This run uses the IHP SG13G2 PDK with a modified .lib file. The gates' delay, capacitance and power values were changed, so the results differ from those of the original IHP SG13G2. The other PDK files (.lef, .gds, wire RC) are unchanged.

`src/rtl/sc_shift_sequencer_if.sv`:
```
// Handshake and data bus between the datapath mux stage and the shift sequencer.
// The master drives the command and load data, and the slave returns the result and status.
interface sc_shift_sequencer_if #(
  parameter int NUMBER_DATAWIDTH = 8,
  parameter int SHAMT_WIDTH      = $clog2(NUMBER_DATAWIDTH) + 1
);
  logic                        SC_SHIFTSEQ_start_In;
  logic                        SC_SHIFTSEQ_dir_In;
  logic [SHAMT_WIDTH-1:0]      SC_SHIFTSEQ_shamt_InBUS;
  logic                        SC_SHIFTSEQ_serial_In;
  logic [NUMBER_DATAWIDTH-1:0] SC_SHIFTSEQ_data_InBUS;
  logic [NUMBER_DATAWIDTH-1:0] SC_SHIFTSEQ_data_OutBUS;
  logic                        SC_SHIFTSEQ_busy_Out;
  logic                        SC_SHIFTSEQ_done_Out;

  modport master (
    output SC_SHIFTSEQ_start_In, SC_SHIFTSEQ_dir_In, SC_SHIFTSEQ_shamt_InBUS,
           SC_SHIFTSEQ_serial_In, SC_SHIFTSEQ_data_InBUS,
    input  SC_SHIFTSEQ_data_OutBUS, SC_SHIFTSEQ_busy_Out, SC_SHIFTSEQ_done_Out
  );

  modport slave (
    input  SC_SHIFTSEQ_start_In, SC_SHIFTSEQ_dir_In, SC_SHIFTSEQ_shamt_InBUS,
           SC_SHIFTSEQ_serial_In, SC_SHIFTSEQ_data_InBUS,
    output SC_SHIFTSEQ_data_OutBUS, SC_SHIFTSEQ_busy_Out, SC_SHIFTSEQ_done_Out
  );
endinterface

```
`src/rtl/sc_shift_sequencer.sv`:
```
// Loadable universal shift register with an IDLE/SHIFT/DONE sequencer.
// The sequencer loads the mux output, shifts it one bit per clock by a clamped amount, and then pulses done.
module sc_shift_sequencer #(
  parameter int NUMBER_DATAWIDTH = 8,
  parameter int SHAMT_WIDTH      = $clog2(NUMBER_DATAWIDTH) + 1
) (
  input  logic                   SC_SHIFTSEQ_CLOCK_50,
  input  logic                   SC_SHIFTSEQ_RESET_InLow,
  sc_shift_sequencer_if.slave    bus
);

  typedef enum logic [1:0] {
    IDLE  = 2'd0,
    SHIFT = 2'd1,
    DONE  = 2'd2
  } state_t;

  state_t                      state_r;
  logic [NUMBER_DATAWIDTH-1:0] dataReg_r;
  logic                        dirReg_r;
  logic [SHAMT_WIDTH-1:0]      count_r;
  logic                        busy_r;
  logic                        done_r;
  logic [SHAMT_WIDTH-1:0]      clampAmt_s;

  // Amounts beyond the register width would only refill it with serial bits, so saturate.
  function automatic logic [SHAMT_WIDTH-1:0] clampShamt(input logic [SHAMT_WIDTH-1:0] shamt);
    if (shamt > SHAMT_WIDTH'(NUMBER_DATAWIDTH)) begin
      return SHAMT_WIDTH'(NUMBER_DATAWIDTH);
    end else begin
      return shamt;
    end
  endfunction

  function automatic logic [NUMBER_DATAWIDTH-1:0] shiftOnce(
    input logic [NUMBER_DATAWIDTH-1:0] data,
    input logic                        dirRight,
    input logic                        serialBit
  );
    if (dirRight) begin
      return {serialBit, data[NUMBER_DATAWIDTH-1:1]};
    end else begin
      return {data[NUMBER_DATAWIDTH-2:0], serialBit};
    end
  endfunction

  assign clampAmt_s = clampShamt(bus.SC_SHIFTSEQ_shamt_InBUS);

  // Sequencer state, shift register and registered status outputs
  always_ff @(posedge SC_SHIFTSEQ_CLOCK_50 or negedge SC_SHIFTSEQ_RESET_InLow) begin
    if (!SC_SHIFTSEQ_RESET_InLow) begin
      state_r   <= IDLE;
      dataReg_r <= {NUMBER_DATAWIDTH{1'b0}};
      dirReg_r  <= 1'b0;
      count_r   <= {SHAMT_WIDTH{1'b0}};
      busy_r    <= 1'b0;
      done_r    <= 1'b0;
    end else begin
      case (state_r)
        IDLE: begin
          if (bus.SC_SHIFTSEQ_start_In) begin
            dataReg_r <= bus.SC_SHIFTSEQ_data_InBUS;
            dirReg_r  <= bus.SC_SHIFTSEQ_dir_In;
            count_r   <= clampAmt_s;
            if (clampAmt_s == {SHAMT_WIDTH{1'b0}}) begin
              state_r <= DONE;
              busy_r  <= 1'b0;
              done_r  <= 1'b1;
            end else begin
              state_r <= SHIFT;
              busy_r  <= 1'b1;
              done_r  <= 1'b0;
            end
          end else begin
            busy_r <= 1'b0;
            done_r <= 1'b0;
          end
        end
        SHIFT: begin
          // The serial bit is taken live on every shift edge, not latched at start.
          dataReg_r <= shiftOnce(dataReg_r, dirReg_r, bus.SC_SHIFTSEQ_serial_In);
          count_r   <= count_r - SHAMT_WIDTH'(1);
          if (count_r == SHAMT_WIDTH'(1)) begin
            state_r <= DONE;
            busy_r  <= 1'b0;
            done_r  <= 1'b1;
          end else begin
            busy_r  <= 1'b1;
            done_r  <= 1'b0;
          end
        end
        DONE: begin
          state_r <= IDLE;
          busy_r  <= 1'b0;
          done_r  <= 1'b0;
        end
        default: begin
          state_r <= IDLE;
          busy_r  <= 1'b0;
          done_r  <= 1'b0;
        end
      endcase
    end
  end

  assign bus.SC_SHIFTSEQ_data_OutBUS = dataReg_r;
  assign bus.SC_SHIFTSEQ_busy_Out    = busy_r;
  assign bus.SC_SHIFTSEQ_done_Out    = done_r;

endmodule

```
`src/flat_wrapper.sv`:
```
// flat-port wrapper written by rule: the top's interface ports become plain ports
module sc_shift_sequencer_flat 
#(
  parameter int NUMBER_DATAWIDTH = 8,
  parameter int SHAMT_WIDTH      = $clog2(NUMBER_DATAWIDTH) + 1
)
  (SC_SHIFTSEQ_CLOCK_50, SC_SHIFTSEQ_RESET_InLow, bus_SC_SHIFTSEQ_start_In, bus_SC_SHIFTSEQ_dir_In, bus_SC_SHIFTSEQ_shamt_InBUS, bus_SC_SHIFTSEQ_serial_In, bus_SC_SHIFTSEQ_data_InBUS, bus_SC_SHIFTSEQ_data_OutBUS, bus_SC_SHIFTSEQ_busy_Out, bus_SC_SHIFTSEQ_done_Out);
  sc_shift_sequencer_if #(.NUMBER_DATAWIDTH(NUMBER_DATAWIDTH), .SHAMT_WIDTH(SHAMT_WIDTH)) bus_i ();
  input  logic SC_SHIFTSEQ_CLOCK_50;
  input  logic SC_SHIFTSEQ_RESET_InLow;
  input wire logic [$bits(bus_i.SC_SHIFTSEQ_start_In)-1:0] bus_SC_SHIFTSEQ_start_In;
  input wire logic [$bits(bus_i.SC_SHIFTSEQ_dir_In)-1:0] bus_SC_SHIFTSEQ_dir_In;
  input wire logic [$bits(bus_i.SC_SHIFTSEQ_shamt_InBUS)-1:0] bus_SC_SHIFTSEQ_shamt_InBUS;
  input wire logic [$bits(bus_i.SC_SHIFTSEQ_serial_In)-1:0] bus_SC_SHIFTSEQ_serial_In;
  input wire logic [$bits(bus_i.SC_SHIFTSEQ_data_InBUS)-1:0] bus_SC_SHIFTSEQ_data_InBUS;
  output wire logic [$bits(bus_i.SC_SHIFTSEQ_data_OutBUS)-1:0] bus_SC_SHIFTSEQ_data_OutBUS;
  output wire logic [$bits(bus_i.SC_SHIFTSEQ_busy_Out)-1:0] bus_SC_SHIFTSEQ_busy_Out;
  output wire logic [$bits(bus_i.SC_SHIFTSEQ_done_Out)-1:0] bus_SC_SHIFTSEQ_done_Out;
  assign bus_i.SC_SHIFTSEQ_start_In = bus_SC_SHIFTSEQ_start_In;
  assign bus_i.SC_SHIFTSEQ_dir_In = bus_SC_SHIFTSEQ_dir_In;
  assign bus_i.SC_SHIFTSEQ_shamt_InBUS = bus_SC_SHIFTSEQ_shamt_InBUS;
  assign bus_i.SC_SHIFTSEQ_serial_In = bus_SC_SHIFTSEQ_serial_In;
  assign bus_i.SC_SHIFTSEQ_data_InBUS = bus_SC_SHIFTSEQ_data_InBUS;
  assign bus_SC_SHIFTSEQ_data_OutBUS = bus_i.SC_SHIFTSEQ_data_OutBUS;
  assign bus_SC_SHIFTSEQ_busy_Out = bus_i.SC_SHIFTSEQ_busy_Out;
  assign bus_SC_SHIFTSEQ_done_Out = bus_i.SC_SHIFTSEQ_done_Out;
  sc_shift_sequencer #(.NUMBER_DATAWIDTH(NUMBER_DATAWIDTH), .SHAMT_WIDTH(SHAMT_WIDTH)) u_core (.SC_SHIFTSEQ_CLOCK_50(SC_SHIFTSEQ_CLOCK_50), .SC_SHIFTSEQ_RESET_InLow(SC_SHIFTSEQ_RESET_InLow), .bus(bus_i));
endmodule
```
`config.mk`:
```
export PLATFORM = ihp-sg13g2
export DESIGN_NAME = sc_shift_sequencer_flat
export DESIGN_NICKNAME = d
export VERILOG_FILES = /design/src/rtl/sc_shift_sequencer_if.sv /design/src/rtl/sc_shift_sequencer.sv /design/src/flat_wrapper.sv
export SDC_FILE = /design/constraint.sdc
export NUM_CORES = 1
export LEC_CHECK = 0
export BUFFER_PORTS_ARGS = -buffer_cell sg13g2_buf_4
export CAP_MARGIN = 20
export CORE_AREA = 20 20 83 86
export CTS_CLUSTER_DIAMETER = 50
export DETAILED_ROUTE_END_ITERATION = 8
export DIE_AREA = 0 0 103 106
export LIB_FILES = /design/modified/sg13g2_stdcell_typ_1p20V_25C.lib
export PLACE_DENSITY = 0.73
export SYNTH_ARGS = -nofsm -noshare
export SYNTH_HDL_FRONTEND = slang
export SYNTH_SLANG_ARGS = --single-unit
export TNS_END_PERCENT = 100
```
`constraint.sdc`:
```
create_clock -name SC_SHIFTSEQ_CLOCK_50 -period 1.7 [get_ports SC_SHIFTSEQ_CLOCK_50]
set_input_delay 0.17 -clock SC_SHIFTSEQ_CLOCK_50 [delete_from_list [all_inputs] [get_ports SC_SHIFTSEQ_CLOCK_50]]
set_output_delay 0.17 -clock SC_SHIFTSEQ_CLOCK_50 [all_outputs]
set_load 0.02 [all_outputs]
```
`ihp-sg13g2_excerpts/config.mk`:
```
# From ihp-sg13g2/config.mk (excerpt)
# The design's config.mk overrides what is set with ?=.
export DONT_USE_CELLS += \
sg13g2_lgcp_1 \
sg13g2_sighold \
sg13g2_slgcp_1 \
sg13g2_dfrbp_2
export CORE_MARGIN ?= 17.5
export PLACE_DENSITY ?= 0.65
export MIN_ROUTING_LAYER    ?= Metal2
export MAX_ROUTING_LAYER    ?= Metal5
```
`ihp-sg13g2_excerpts/tech.lef`:
```
# From ihp-sg13g2/lef/sg13g2_tech.lef (excerpt)
LAYER Metal1
  TYPE ROUTING ;
  DIRECTION HORIZONTAL ;
  PITCH 0.42 ;
  WIDTH 0.16 ;
END Metal1
LAYER Metal2
  TYPE ROUTING ;
  DIRECTION VERTICAL ;
  PITCH 0.48 ;
  WIDTH 0.20 ;
END Metal2
LAYER Metal3
  TYPE ROUTING ;
  DIRECTION HORIZONTAL ;
  PITCH 0.42 ;
  WIDTH 0.20 ;
END Metal3
LAYER Metal4
  TYPE ROUTING ;
  DIRECTION VERTICAL ;
  PITCH 0.48 ;
  WIDTH 0.20 ;
END Metal4
LAYER Metal5
  TYPE ROUTING ;
  DIRECTION HORIZONTAL ;
  PITCH 0.42 ;
  WIDTH 0.20 ;
END Metal5
# From ihp-sg13g2/lef/sg13g2_stdcell.lef (excerpt)
SITE CoreSite
  CLASS CORE ;
  SIZE 0.48 BY 3.78 ;
END CoreSite
```
`ihp-sg13g2_excerpts/setRC.tcl`:
```
# From ihp-sg13g2/setRC.tcl (excerpt)
# Resistance in kohm and capacitance in pF, per um of wire. Final timing uses extracted values instead.
set_layer_rc -layer Metal2 -resistance 2.53519E-03 -capacitance 1.69121E-04
set_layer_rc -layer Metal3 -resistance 1.54329E-03 -capacitance 1.82832E-04
set_layer_rc -layer Metal4 -resistance 6.31424E-04 -capacitance 1.66454E-04
set_layer_rc -layer Metal5 -resistance 6.84051E-04 -capacitance 8.57431E-05
set_wire_rc -signal -resistance 2.07259E-03 -capacitance 1.73072E-04
set_wire_rc -clock -resistance 2.48603E-03 -capacitance 1.44812E-04
```
`ihp-sg13g2_excerpts/modified/cells.lib`:
```
/* modified .lib (not the original values) */
/* An excerpt, not the whole library; the values are the modified ones that the flow read. It holds,
   for a selection of cell families, the type with the most instances after synthesis of the first
   run. Some cells of the worst setup path after synthesis of the first run are included. Some of
   that path's arcs have their delay table, with only the index points near the path's slews and
   loads. The other tables are samples, cut to their first index points. Other cells, attributes and
   tables are omitted. */
/* /design/modified/sg13g2_stdcell_typ_1p20V_25C.lib (modified) */
library (sg13g2_stdcell_typ_1p20V_25C) {
  delay_model : table_lookup;
  capacitive_load_unit (1,pf);
  leakage_power_unit : "1pW";
  time_unit : "1ns";
  voltage_unit : "1V";
  nom_voltage : 1.2;
  power_lut_template (POWER_7x7ds1) {
    variable_1 : input_transition_time;
    variable_2 : total_output_net_capacitance;
  }
  lu_table_template (TIMING_DELAY_7x7ds1) {
    variable_1 : input_net_transition;
    variable_2 : total_output_net_capacitance;
  }
  power_lut_template (passive_POWER_7x1ds1) {
    variable_1 : input_transition_time;
  }
  cell (sg13g2_a22oi_1) {
    area : 10.8486;
    cell_leakage_power : 131.922;
    pin (Y) {
      direction : "output";
      function : "!((A1*A2)+(B1*B2))";
      max_capacitance : 0.3;
      timing () {
        related_pin : "A1";
        timing_sense : negative_unate;
        timing_type : combinational;
        cell_rise (TIMING_DELAY_7x7ds1) {
          index_1 ("0.0186, 0.0966");
          index_2 ("0.001, 0.0234, 0.039");
          values ( \
            "0.0773277, 0.265336, 0.39431", \
            "0.1173, 0.312964, 0.442471" \
          );
        }
      }
      internal_power () {
        related_pin : "B2";
        rise_power (POWER_7x7ds1) {
          index_1 ("0.0186, 0.0966");
          index_2 ("0.001, 0.0234, 0.039");
          values ( \
            "0.00394376, 0.00431616, 0.00429818", \
            "0.00354018, 0.00397155, 0.00406363" \
          );
        }
      }
    }
    pin (A1) {
      direction : "input";
      capacitance : 0.00316568;
    }
    pin (A2) {
      direction : "input";
      capacitance : 0.0031576;
    }
    pin (B1) {
      direction : "input";
      capacitance : 0.00309863;
    }
    pin (B2) {
      direction : "input";
      capacitance : 0.0030757;
    }
  }
  cell (sg13g2_buf_1) {
    area : 7.2576;
    cell_leakage_power : 88.2536;
    pin (X) {
      direction : "output";
      function : "A";
      max_capacitance : 0.3;
      timing () {
        related_pin : "A";
        timing_sense : positive_unate;
        timing_type : combinational;
        cell_rise (TIMING_DELAY_7x7ds1) {
          index_1 ("0.0186, 0.0966");
          index_2 ("0.001, 0.0234");
          values ( \
            "0.0452278, 0.104937", \
            "0.0755066, 0.135797" \
          );
        }
      }
    }
    pin (A) {
      direction : "input";
      capacitance : 0.00201442;
    }
  }
  cell (sg13g2_dfrbpq_1) {
    area : 48.9888;
    cell_leakage_power : 520.726;
    pin (Q) {
      direction : "output";
      function : "IQ";
      max_capacitance : 0.3;
      timing () {
        related_pin : "CLK";
        timing_sense : non_unate;
        timing_type : rising_edge;
        cell_rise (TIMING_DELAY_7x7ds1) {
          index_1 ("0.0186, 0.0966");
          index_2 ("0.001, 0.0234");
          values ( \
            "0.132865, 0.188323", \
            "0.164801, 0.220747" \
          );
        }
      }
    }
    pin (CLK) {
      direction : "input";
      capacitance : 0.00210496;
      internal_power () {
        rise_power (passive_POWER_7x1ds1) {
          index_1 ("0.0186, 0.0966, 0.174");
          values ( \
            "0.0106049, 0.0102341, 0.0102594" \
          );
        }
      }
    }
    pin (D) {
      direction : "input";
      capacitance : 0.00107891;
    }
    pin (RESET_B) {
      direction : "input";
      capacitance : 0.00386586;
    }
    ff (IQ,IQN) {
      clear : "RESET_B'";
      clocked_on : "CLK";
      next_state : "D";
    }
  }
  cell (sg13g2_inv_1) {
    area : 5.4432;
    cell_leakage_power : 75.6038;
    pin (Y) {
      direction : "output";
      function : "!(A)";
      max_capacitance : 0.3;
      timing () {
        related_pin : "A";
        timing_sense : negative_unate;
        timing_type : combinational;
        cell_rise (TIMING_DELAY_7x7ds1) {
          index_1 ("0.0186, 0.0966");
          index_2 ("0.001, 0.0234, 0.039");
          values ( \
            "0.0215929, 0.0891417, 0.134544", \
            "0.0418251, 0.133748, 0.180959" \
          );
        }
      }
    }
    pin (A) {
      direction : "input";
      capacitance : 0.00197854;
    }
  }
  cell (sg13g2_mux2_1) {
    area : 18.144;
    cell_leakage_power : 317.777;
    pin (X) {
      direction : "output";
      function : "(!S*A0)+(S*A1)";
      max_capacitance : 0.3;
      timing () {
        related_pin : "A0";
        timing_sense : positive_unate;
        timing_type : combinational;
        cell_fall (TIMING_DELAY_7x7ds1) {
          index_1 ("0.0186, 0.0966, 0.174");
          index_2 ("0.001, 0.0234");
          values ( \
            "0.0942698, 0.166468", \
            "0.12492, 0.198175", \
            "0.148139, 0.223595" \
          );
        }
      }
      internal_power () {
        related_pin : "S";
        rise_power (POWER_7x7ds1) {
          index_1 ("0.0186, 0.0966, 0.174");
          index_2 ("0.001, 0.0234");
          values ( \
            "0.00880447, 0.00917365", \
            "0.00871587, 0.00906633", \
            "0.0086856, 0.00896739" \
          );
        }
      }
    }
    pin (A0) {
      direction : "input";
      capacitance : 0.0025303;
    }
    pin (A1) {
      direction : "input";
      capacitance : 0.002625;
    }
    pin (S) {
      direction : "input";
      capacitance : 0.00459578;
    }
  }
  cell (sg13g2_nand2_1) {
    area : 7.2576;
    cell_leakage_power : 90.9951;
    pin (Y) {
      direction : "output";
      function : "!(A*B)";
      max_capacitance : 0.3;
      timing () {
        related_pin : "A";
        timing_sense : negative_unate;
        timing_type : combinational;
        cell_rise (TIMING_DELAY_7x7ds1) {
          index_1 ("0.0186, 0.0966, 0.174");
          index_2 ("0.001, 0.0234, 0.039");
          values ( \
            "0.0240811, 0.0920719, 0.137902", \
            "0.0463279, 0.137284, 0.184748", \
            "0.0574301, 0.173106, 0.22624" \
          );
        }
      }
    }
    pin (A) {
      direction : "input";
      capacitance : 0.00279935;
    }
    pin (B) {
      direction : "input";
      capacitance : 0.00288878;
    }
  }
  cell (sg13g2_nor2_1) {
    area : 7.2576;
    cell_leakage_power : 60.5342;
    pin (Y) {
      direction : "output";
      function : "!(A+B)";
      max_capacitance : 0.3;
      timing () {
        related_pin : "B";
        timing_sense : negative_unate;
        timing_type : combinational;
        cell_rise (TIMING_DELAY_7x7ds1) {
          index_1 ("0.0186, 0.0966, 0.174");
          index_2 ("0.001, 0.0234, 0.039");
          values ( \
            "0.0322538, 0.152774, 0.234759", \
            "0.0530697, 0.184901, 0.266977", \
            "0.0643135, 0.215169, 0.298415" \
          );
        }
      }
    }
    pin (A) {
      direction : "input";
      capacitance : 0.00209807;
    }
    pin (B) {
      direction : "input";
      capacitance : 0.00201415;
    }
  }
  cell (sg13g2_o21ai_1) {
    area : 9.072;
    cell_leakage_power : 86.1152;
    pin (Y) {
      direction : "output";
      function : "!((A1+A2)*B1)";
      max_capacitance : 0.3;
      timing () {
        related_pin : "A1";
        timing_sense : negative_unate;
        timing_type : combinational;
        cell_rise (TIMING_DELAY_7x7ds1) {
          index_1 ("0.0186, 0.0966, 0.174");
          index_2 ("0.001, 0.0234, 0.039");
          values ( \
            "0.0661731, 0.221391, 0.327674", \
            "0.0943948, 0.253472, 0.360035", \
            "0.112745, 0.280927, 0.387881" \
          );
        }
      }
    }
    pin (A1) {
      direction : "input";
      capacitance : 0.00262981;
    }
    pin (A2) {
      direction : "input";
      capacitance : 0.00260567;
    }
    pin (B1) {
      direction : "input";
      capacitance : 0.00250351;
    }
  }
  cell (sg13g2_or2_1) {
    area : 9.072;
    pin (X) {
      direction : "output";
      function : "(A+B)";
      max_capacitance : 0.3;
      timing () {
        related_pin : "B";
        timing_sense : positive_unate;
        timing_type : combinational;
        cell_fall (TIMING_DELAY_7x7ds1) {
          index_1 ("0.0186, 0.0966");
          index_2 ("0.001, 0.0234");
          values ( \
            "0.120423, 0.211113", \
            "0.165168, 0.257069" \
          );
        }
      }
    }
    pin (A) {
      direction : "input";
      capacitance : 0.00244406;
    }
    pin (B) {
      direction : "input";
      capacitance : 0.00227415;
    }
  }
  cell (sg13g2_or4_1) {
    area : 14.5152;
    cell_leakage_power : 81.9119;
    pin (X) {
      direction : "output";
      function : "(A+B+C+D)";
      max_capacitance : 0.3;
      timing () {
        related_pin : "A";
        timing_sense : positive_unate;
        timing_type : combinational;
        cell_fall (TIMING_DELAY_7x7ds1) {
          index_1 ("0.0186, 0.0966, 0.174");
          index_2 ("0.001, 0.0234");
          values ( \
            "0.260855, 0.382609", \
            "0.297514, 0.419238", \
            "0.323959, 0.446559" \
          );
        }
      }
    }
    pin (A) {
      direction : "input";
      capacitance : 0.00256197;
    }
    pin (B) {
      direction : "input";
      capacitance : 0.00247218;
    }
    pin (C) {
      direction : "input";
      capacitance : 0.00243975;
    }
    pin (D) {
      direction : "input";
      capacitance : 0.00235847;
    }
  }
}
```
The following results are with the modified .lib, not the original.
# Cells and area after synthesis of the first run, for the excerpt's cell types

Instances and area:

| cell             | number | total area (µm²) |
|---|---|---|
| dfrbpq_1         | 17     | 832.8 |
| a22oi_1          | 17     | 184.4 |
| o21ai_1          | 13     | 117.9 |
| mux2_1           | 10     | 181.4 |
| nor2_1           | 6      | 43.5 |
| buf_1            | 4      | 29.0 |
| inv_1            | 3      | 16.3 |
| nand2_1          | 2      | 14.5 |
| or4_1            | 1      | 14.5 |
| or2_1            | 1      | 9.1 |
| other types (10) | 19     | 186.9 |
| all cells        | 93     | 1630.5 |

# Cell delays on the worst setup path before layout of the first run

No wires, ideal clock.

Kind: input to register
Arrival at the input port: 0.1700 ns

Arcs:

| cell   | timing arc | transitions  | input slew (ns) | output load (pF) | cell delay (ns) | arrival at the output (ns) |
|---|---|---|---|---|---|---|
| or4_1  | A to X     | fall to fall | 0.0000          | 0.0052           | 0.2748          | 0.4448 |
| or2_1  | B to X     | fall to fall | 0.0686          | 0.0025           | 0.1552          | 0.6001 |
| mux2_1 | A0 to X    | fall to fall | 0.0384          | 0.0039           | 0.1115          | 0.7116 |
| nor2_1 | B to Y     | fall to rise | 0.0380          | 0.0011           | 0.0378          | 0.7494 |

Arrival time: 0.7494 ns
Data required time: 1.5983 ns
Setup slack: 0.8489 ns

The following results are with the modified .lib, not the original.
==> results, run 1 <==
- The flow ran to the end, and the final reports show no timing, DRC or antenna violations.
- Clock-pin slew was measured on the worst setup and hold paths at 0.05 ns.
- The area of the mapped netlist is 1630 um2.
- The setup TNS is 0 ns.
- The max-slew violation total from the final report is 0.
- The die is 103 um wide.
- The predominant post-synthesis flop cell is dfrbpq_1.
- Of all nets on the critical path, the largest fanout is 7.
- In this run the power density over the cells is 863 nW/um2.
- The count of H-tree levels built during CTS is 2.
- The worst hold path belongs to the class primary input to asynchronous set/reset pin.
- The cell type contributing the most total cell area after synthesis is dfrbpq_1.
- The die span in y is 106 um.
- The final setup violation count is 0.
- The longest clock path from root to sink contains 2 buffers.
- The number of antenna violations at the first check in global routing is 0.
- The tapcell count is 0.
- The post-CTS setup buffer count is 0.
- Dividing the final minimum period by the clock period gives 0.595.
- The worst setup path is launched from a register.
- The row count is 16.
- The number of warning messages in the yosys log is 1.
- The mean routed wirelength per cell is 25.0 um.
- After detailed routing, the number of remaining DRC violations is 0.
- The routed via count is 844.
- The placeable core region is 3770 um2.
- The arrival time of the worst setup path is 1.07 ns.
- The number of nets still failing antenna checks after routing is 0.
- The number of global-route vias before repair is 870.
- Setup repair after global routing left no endpoint under its margin.
- Entering global routing, the biggest net connects 9 pins.
- The capturing element type of the critical path is a register.
- Detailed placement finished with a half-perimeter wire length of 2600 um.
- The completed layout was analyzed and its total power is 1.82 mW.
- The global-route wire length before repair is 5340 um.
- The clock root buffer master is buf_2.
- Hold repair after CTS inserted 0 buffers.
- The critical path data required time is 1.75 ns.
- 0 antenna diodes ended up in the layout.
- Once placement completed, the tool counted placed cells totaling 124.
- The time the worst path needs with I/O delays and setup is 1.01 ns.
- Clock latency on the worst-skew pair, taken at its later pin, is 0.16 ns.
- The total of flip-flops plus latches after synthesis is 17.
- Ranked by total cell area, the synthesized netlist is headed by dfrbpq_1 51%, a22oi_1 11%, mux2_1 11%, o21ai_1 7.2%, a21oi_1 2.8%.
- The area overhead of the layout relative to synthesis is 29.7%.
- After detailed routing, the number of vias per cell comes to 6.39.
- In this run the count of I/O pins placed on the die edge is 27.
- The peak supply drop is 14600 uV.
- The synthesized instance count is 93.
- Measured against its own limit, the worst slew margin works out to 0.915.
- The initial core utilization is 0.432.
- Clock skew on the completed layout was measured at 0.00672 ns.
- Synthesis produced a netlist with a net count of 110.
- Post-CTS repair changed the size of 0 cells.
- Based on the critical path, the design can be clocked at up to 0.989 GHz.
- The total die area is 10900 um2.
- The count of buffers inserted at the top-level ports is 26.
- The number of optimization iterations in the first detailed-route pass is 4.
- The number of hold violations in the final report is 0.
- The category of the most critical setup path is register to register.
- The max-fanout violation count is 0.
- The final layout contains 148 nets.
- The clock sink total is 17.
- Synthesis instantiated 20 different standard cells from the library.
- Across the run, the number of max-cap violations was 0.
- The iteration-0 DRC count of the detailed router is 91.
- The number of standard cells in the layout, taps in and fillers out is 132.
- The static leakage is 90.1 nW.
- The number of clock buffers added by TritonCTS is 5.
- The overall routing resource usage is 0.0453.
- A synthesized cell averages 17.5 um2.
- The commonest non-fill, non-tap cell in the layout is buf_4.
- Final hold analysis gives a worst-case slack of 0.160 ns.
- The total overflow reported by the global router is 0.
- In the layout the commonest cells are 26 x buf_4, 17 x a22oi_1, 17 x dfrbpq_1.
- After detailed routing, the total wire length is 3310 um.
- The fraction of layout cells with a size suffix above 1 is 0.265.
- The slew at the pin with the worst max-slew slack is 0.212 ns.
- The share of synthesized area in the top cell type comes to 0.511.
- The post-synthesis sequential area ratio is 0.511.
- The weighted congestion reported at the end of routability-driven placement is 0.505.
- TritonCTS built the clock tree.
- The fill cell total of the finished layout is 218.
==> report_power, final <==
| group | switching (mW) | internal [mW] |
|---|---|---|
| combinational | 0.309 | 0.439 |
| sequential | 0.103 | 0.767 |
| clock | 0.0777 | 0.129 |
==> cells by family after synthesis <==
logic type	Yosys count	synth area share
buffers and inverters	9	0.0378
flip-flops	17	0.511
AO/OA/AOI/OAI	37	0.229
AND/OR/NAND/NOR	20	0.111
multiplexers	10	0.111
==> area by class of cell <==
cell class                      count  area [um2]  share of cell area
Multi-Input combinational cell     67         737               0.348
Sequential cell                    17         833               0.394
Timing Repair Buffer               36         450               0.213
Clock buffer                        8        72.6              0.0343
Inverter                            4        23.6              0.0111
==> synthesized netlist by cell type (2+ instances only) <==
cell / instances
nor2b_1: 5
o21ai_1: 13
a21o_1: 2
dfrbpq_1: 17
buf_1: 4
nor2_1: 6
a22oi_1: 17
mux2_1: 10
inv_1: 3
nand2_1: 2
a21oi_1: 5
==> state kept, by name, summed over array words and instances (netlist names) <==
name and cells:
u_core.dirReg_r 1, u_core.state_r 2, u_core.bus.SC_SHIFTSEQ_done_Out 1, u_core.bus.SC_SHIFTSEQ_busy_Out 1, u_core.bus.SC_SHIFTSEQ_data_OutBUS 8, u_core.count_r 4
==> layer usage <==
metal   routed length [um]  part of all wire  vias up  global-route usage
Metal1                   -                 -      437                   -
Metal2                1690              0.51      389               0.113
Metal3                1540              0.47       18              0.0741
Metal4                  73             0.022        0                   0
Metal5                   0                 0        -                   0
==> worst max-delay path, cell delays in order, from the launching register on <==
cell	delay, ns
dfrbpq_1	0.20
buf_1	0.13
nand2b_1	0.09
nor4_1	0.18
a21o_1	0.23
a21oi_1	0.08
==> final timing paths <==
| kind | slack (ns) | to | depth (start not counted) | start |
|---|---|---|---|---|
| max in group asynchronous | 1.31 | u_core.count_r[3] | 2 | SC_SHIFTSEQ_RESET_InLow |
| setup reg to reg | 0.69 | u_core.count_r[3] | 5 | u_core.state_r[0] |
| min in group SC_SHIFTSEQ_CLOCK_50 | 0.19 | u_core.dirReg_r | 2 | bus_SC_SHIFTSEQ_dir_In |
| hold / removal | 0.16 | u_core.count_r[1] | 1 | SC_SHIFTSEQ_RESET_InLow |
| hold reg to reg | 0.28 | u_core.count_r[1] | 2 | u_core.count_r[1] |
| setup / recovery | 0.69 | u_core.count_r[3] | 5 | u_core.state_r[0] |
==> stage by stage <==
stage | util | cell area (um2) | worst slack (ns)
2_1_floorplan | - | 1630 | 0.849
3_3_place_gp | 0.541 | 2040 | 0.729
3_5_place_dp | 0.541 | 2040 | 0.728
4_1_cts | 0.561 | 2120 | 0.708
5_1_grt | 0.561 | 2120 | 0.552
6_report | 0.561 | 2120 | 0.689
(Power assumes the default switching activity.)
==> inputs of run 2 (changes only) <==
Settings changed: PLACE_DENSITY 0.73 to 0.76.
Clock period 1.7 ns to 0.9 ns, I/O delays scaled along.
The following results are with the modified .lib, not the original.
==> run 2 against run 1 <==
Utilization rose by 1.4 points. Clock-buffer cell count unchanged. Critical path type unchanged. Power increased by 94%. Die area stayed put. Highest routed layer unchanged. Non-clock buffer count is 5 higher. Sequential share of layout area decreased by 0.99 points.
==> results, run 2 (same netlist as run 1, synthesis figures left out) <==
- TritonCTS built the clock tree.
- Based on the critical path, the design can be clocked at up to 1.18 GHz.
- The area of placed instances is 2080 um2.
- In the final layout, the share of cells above drive strength 1 is 0.285.
- The signal on the critical path passes through buf_1 > nor2b_1 > nor2_1 > a21oi_1 > o21ai_1.
- The final core utilization is 0.575.
- In this run the vertical extent of the chip is 106 um.
- The layout has 212 filler cells.
- The gate family responsible for the most delay along the worst path is compound AO/OA/AOI/OAI gates.
- At the later pin of the worst-skew pair, clock insertion delay measures 0.16 ns.
- For the finished layout, the period the worst path requires is 0.850 ns.
- Setup repair after global routing could not meet its margin everywhere.
- Setup violations remaining at the end of the flow were counted as 0.
- The count of buffer and inverter cells on the critical path is 1.
- The placed cell count is 129.
- In the layout the commonest cells are 26 x buf_4, 17 x a22oi_1, 17 x dfrbpq_1.
- By startpoint and endpoint, the worst setup path is classified as register to register.
- The slew at the pin with the worst max-slew slack is 0.211 ns.
- The max-capacitance violation count is 0.
- The maximum clock insertion buffer count is 2.
- After legalization and detailed placement, the total HPWL measured 2750 um.
- The total overflow reported by the global router is 0.
- The max-fanout violation count was 0.
- The area overhead of the layout relative to synthesis is 33.0%.
- The weighted congestion reported at the end of routability-driven placement is 0.505.
- The capturing element type of the critical path is a register.
- The tapcell count is 0.
- The clock buffer count from CTS is 5.
- The max-slew violation total from the final report is 0.
- Data on the critical path arrives at its endpoint at 0.90 ns.
- For this run, the post-layout net count is 153.
- The first global-routing pass estimated 5310 um of wire.
- The number of global-route vias before repair is 843.
- The library cell used most frequently in the layout, excluding fill and tap cells, is buf_4.
- The placeable core region is 3770 um2.
- The total die area is 10900 um2.
- The total of hold buffers inserted after clock tree synthesis is 0.
- The worst hold margin is 0.101 ns.
- The largest stage delay on the critical path is 0.18 ns.
- For this design, the slowest cell found on the critical path is dfrbpq_1.
- The DRC violation count after routing is 0.
- Dividing the final minimum period by the clock period gives 0.944.
- The static leakage is 88.0 nW.
- The routed via count is 842.
- The placement-stage worst setup slack is 0.0184 ns.
- The top-level port count is 27.
- For this design, the sink count on the clock tree is 17.
- The number of antenna violations at the first check in global routing is 0.
- The die is 103 um wide.
- The row count is 16.
- The power after layout is 3.53 mW.
- The overall routing resource usage is 0.0454.
- The peak supply drop is 14600 uV.
- The post-CTS setup buffer count is 0.
- The power per unit of standard cell area is 1630 nW/um2.
- In this run the worst hold path is classified as primary input to asynchronous set/reset pin.
- Before antenna repair, the detailed router went through 4 iterations.
- Clock skew on the completed layout was measured at 0.00711 ns.
- The flow ran to the end, and the final reports show no timing, DRC or antenna violations.
- For the worst setup path, the data required time is 0.95 ns.
- The number of flip-flops under the largest register name is 8.
- After the flow finishes, the layout carries non-filler instances totaling 137.
- After clock tree synthesis, the clock-pin slew on the worst setup and hold paths is 0.05 ns.
- The root buffer cell chosen for the clock tree is buf_2.
- For this configuration, the core starts out at a cell density of 0.432.
- The count of nets left with antenna violations once routing finished came out at 0.
- Gates resized during post-CTS repair numbered 0.
- Dividing the detail-routed via count by the number of cells gives 6.15.
- Once routing completed, OpenROAD measured the worst setup slack at 0.0504 ns.
- The pin count of the biggest net entering global routing is 9.
- The number of antenna diodes in the final layout is 0.
- The final instance area is 2170 um2.
- The number of hold violations in the final report is 0.
- In this run the worst path has a maximum fanout of 7.
- The count of buffers inserted at the top-level ports is 26.
- Measured against its own limit, the worst slew margin works out to 0.916.
- The type of origin of the critical path is a register.
- The iteration-0 DRC count of the detailed router is 56.
- In the final layout, flip-flops and latches occupy 833 um2.
- Summing all multi-input logic gate instances after layout gives 751 um2.
- The count of H-tree levels built during CTS is 2.
- Setup total negative slack on the finished layout was measured at 0 ns.
- After detailed routing, the total wire length is 3490 um.
- After detailed routing, the average wire length per cell comes to 25.5 um.
==> run 2: final timing paths <==
check | start | end | slack, ns | cells after the start
setup / recovery | u_core.state_r[1] | u_core.count_r[2] | 0.05 | 5
setup reg to reg | u_core.state_r[1] | u_core.count_r[2] | 0.05 | 5
hold reg to reg | u_core.dirReg_r | u_core.dirReg_r | 0.28 | 1
hold / removal | SC_SHIFTSEQ_RESET_InLow | u_core.bus.SC_SHIFTSEQ_done_Out | 0.10 | 1
max in group asynchronous | SC_SHIFTSEQ_RESET_InLow | u_core.bus.SC_SHIFTSEQ_data_OutBUS[5] | 0.58 | 2
min in group SC_SHIFTSEQ_CLOCK_50 | bus_SC_SHIFTSEQ_dir_In | u_core.dirReg_r | 0.11 | 2
==> run 2: layout make-up <==
cell class	count	share of cell area
Clock buffer	8	0.0334
Inverter	4	0.0109
Multi-Input combinational cell	67	0.346
Sequential cell	17	0.384
Timing Repair Buffer	41	0.226
==> run 2: power by group <==
group / internal [mW] / switching [mW]
clock network: 0.244 / 0.145
registers: 1.45 / 0.202
logic: 0.882 / 0.609
total: 2.58 / 0.956
==> run 2: routing by layer <==
layer	up-vias	wire [um]	global-route usage
Metal5	-	0	0
Metal4	0	67	0
Metal3	18	1550	0.0724
Metal2	380	1870	0.115
Metal1	444	-	-
==> inputs of run 3 (changes only) <==
Settings changed: MAX_ROUTING_LAYER from default to Metal4.
The following results are with the modified .lib, not the original.
==> run 3 against run 2 <==
Design area is 0.50% higher. Flip-flop and latch count stayed put. Largest cell class unchanged. Highest routed layer unchanged. Global-route usage is 1.8 points higher. Wire length is 0.69% higher. Worst setup slack better by 0.021 ns. Clock-buffer cell count stayed put. Critical path depth is 1 lower. Utilization is 0.29 points higher.
==> results, run 3 (same netlist as run 1, synthesis figures left out) <==
- The area overhead of the layout relative to synthesis is 33.7%.
- The CTS tree is done.
- The gate family responsible for the most delay along the worst path is simple AND/OR/NAND/NOR gates.
- The net count of the finished layout is 153.
- After detailed routing, the number of remaining DRC violations is 0.
- The initial core utilization is 0.432.
- Leaving out fill and tap cells, the most frequent cell in the layout is buf_4.
- The row count is 16.
- The antenna diode instance count is 0.
- Headroom to the max-slew limit came out at 0.917.
- The number of global-route vias before repair is 848.
- For the worst-skew pair, the clock arrives at the later sink with an insertion delay of 0.16 ns.
- The count of buffer and inverter cells on the critical path is 0.
- For this design the static power due to leakage is 87.6 nW.
- The clock root buffer master is buf_2.
- The time the worst path needs with I/O delays and setup is 0.828 ns.
- The number of hold violations in the final report was 0.
- The sum of routed wire length over all layers is 3510 um.
- For the final database, setup skew stands at 0.00658 ns.
- The pin count of the biggest net entering global routing is 9.
- Setup violations remaining at the end of the flow were counted as 0.
- The sequential cell area is 833 um2.
- Summing all non-filler instances in the final layout gives an area of 2180 um2.
- The launching instance or port of the critical path is u_core.state_r[0].
- The routed layout has 853 vias.
- The count of H-tree levels built during CTS is 2.
- The max-fanout violation count is 0.
- After routing, the total negative slack on setup checks comes to 0 ns.
- The placeable core region is 3770 um2.
- The die span in y is 106 um.
- Setup repair after global routing left no endpoint under its margin.
- Counting buffers and inverters, the worst setup path is 4 cells deep.
- The overall routing resource usage is 0.0636.
- The maximum frequency from static timing analysis is 1.21 GHz.
- The register clock-pin slew on the reported worst setup and hold paths is 0.05 ns.
- The floorplan step defined a die boundary enclosing 10900 um2.
- In the layout the commonest cells are 26 x buf_4, 17 x a22oi_1, 17 x dfrbpq_1.
- The longest clock path from root to sink contains 2 buffers.
- The horizontal extent of the die is 103 um.
- Measured in cells, the most critical reg-to-reg path has a length of 4.
- The number of flip-flops under the largest register name is 8.
- The first detailed-routing pass took 4 iterations.
- After detailed routing, the number of vias per cell comes to 6.23.
- The mean routed wirelength per cell is 25.6 um.
- The clock sink total is 17.
- During placement, the flow inserted port buffers numbering 26.
- The first global-routing pass estimated 5310 um of wire.
- The design received a total of 0 well taps at floorplan.
- The layout has 211 filler cells.
- The arrival time of the worst setup path is 0.88 ns.
- Including well taps, the total number of placed cells is 129.
- At the worst endpoint, the required time is 0.95 ns.
- The HPWL reported at the end of detailed placement is 2750 um.
- The min-delay analysis places its worst path in the category primary input to asynchronous set/reset pin.
- Traced cell by cell, the critical path runs through nand2b_1 > nor3_1 > or3_1 > o21ai_1.
- The number of clock buffers added by TritonCTS is 5.
- The slew at the pin with the worst max-slew slack is 0.209 ns.
- The max-slew violation total from the final report is 0.
- The startpoint of the worst register-to-register path is u_core.state_r[0].
- In this run the cell area measured after placement is 2080 um2.
- The number of hold buffers added after CTS was 0.
- On the worst path, the slowest cell contributes a delay of 0.20 ns.
- The peak supply drop is 11400 uV.
- For this run, the number of standard cells in the final layout without fillers is 137.
- The cell with the largest stage delay on the worst path is dfrbpq_1.
- The total overflow reported by the global router is 0.
- The final critical-path share of the clock period is 0.920.
- The type of origin of the critical path is a register.
- The worst setup path is of the register to register kind.
- The max-capacitance violation count is 0.
- The worst setup path is captured at a register.
- The detail route stage leaves a number of antenna-violating nets equal to 0.
- In this run the power density over the cells is 1630 nW/um2.
- The top-level port count is 27.
- The maximum fanout along the worst path is 6.
- Of the cells placed in the final design, the portion with a size suffix greater than 1 is 0.307.
- The number of antenna violations at the first check in global routing is 0.
- The area taken by multi-input logic gates is 760 um2.
- The iteration-0 DRC count of the detailed router is 66.
- Routability-driven placement finished with a final weighted congestion of 0.625.
- The run finished with clean final reports.
run 3: worst register-to-register path: stages, from the launching register on:
cell and delay (ns):
dfrbpq_1 0.20, nand2b_1 0.11, nor3_1 0.17, or3_1 0.19, o21ai_1 0.05
run 3: stage by stage:
stage | util | total power, mW | setup slack (ns) | hold slack [ns]
floorplan | - | 2.51 | 0.129 | 0.172
global placement | 0.551 | 3.09 | 0.0467 | 0.267
detailed placement | 0.551 | 3.11 | 0.0184 | 0.269
CTS | 0.571 | 3.51 | 0.0413 | 0.0980
global route | 0.578 | 3.74 | 0.000539 | 0.0844
finish | 0.578 | 3.55 | 0.0718 | 0.102
run 3: report_power, final:
part | internal, mW | switching (mW)
registers | 1.45 | 0.203
logic | 0.895 | 0.609
clock network | 0.244 | 0.145
run 3: cell type report:
| class | count | share of cell area |
|---|---|---|
| Timing Repair Buffer | 41 | 0.225 |
| Inverter | 4 | 0.0108 |
| Clock buffer | 8 | 0.0333 |
| Multi-Input combinational cell | 67 | 0.349 |
| Sequential cell | 17 | 0.382 |
run 3: layer usage:
metal | GRT usage | vias up | wire length [um]
Metal4 | 0 | 0 | 99
Metal2 | 0.115 | 386 | 1840
Metal5 | - | - | 0
Metal3 | 0.0724 | 24 | 1570
Metal1 | - | 443 | -
run 3: path summary, 6_finish.rpt:
kind                                                                  to  slack (ns)
worst min-delay path                     u_core.bus.SC_SHIFTSEQ_done_Out        0.10
worst min register to register                           u_core.dirReg_r        0.28
worst max-delay path                                   u_core.count_r[2]        0.07
min in group SC_SHIFTSEQ_CLOCK_50                        u_core.dirReg_r        0.11
worst max register to register                         u_core.count_r[2]        0.07
max in group asynchronous          u_core.bus.SC_SHIFTSEQ_data_OutBUS[5]        0.58
run 3: repair_timing:
action / CTS / global route
setup endpoints to repair: 0 / 6
gates resized for setup: 0 / 6
setup buffers: 0 / 0
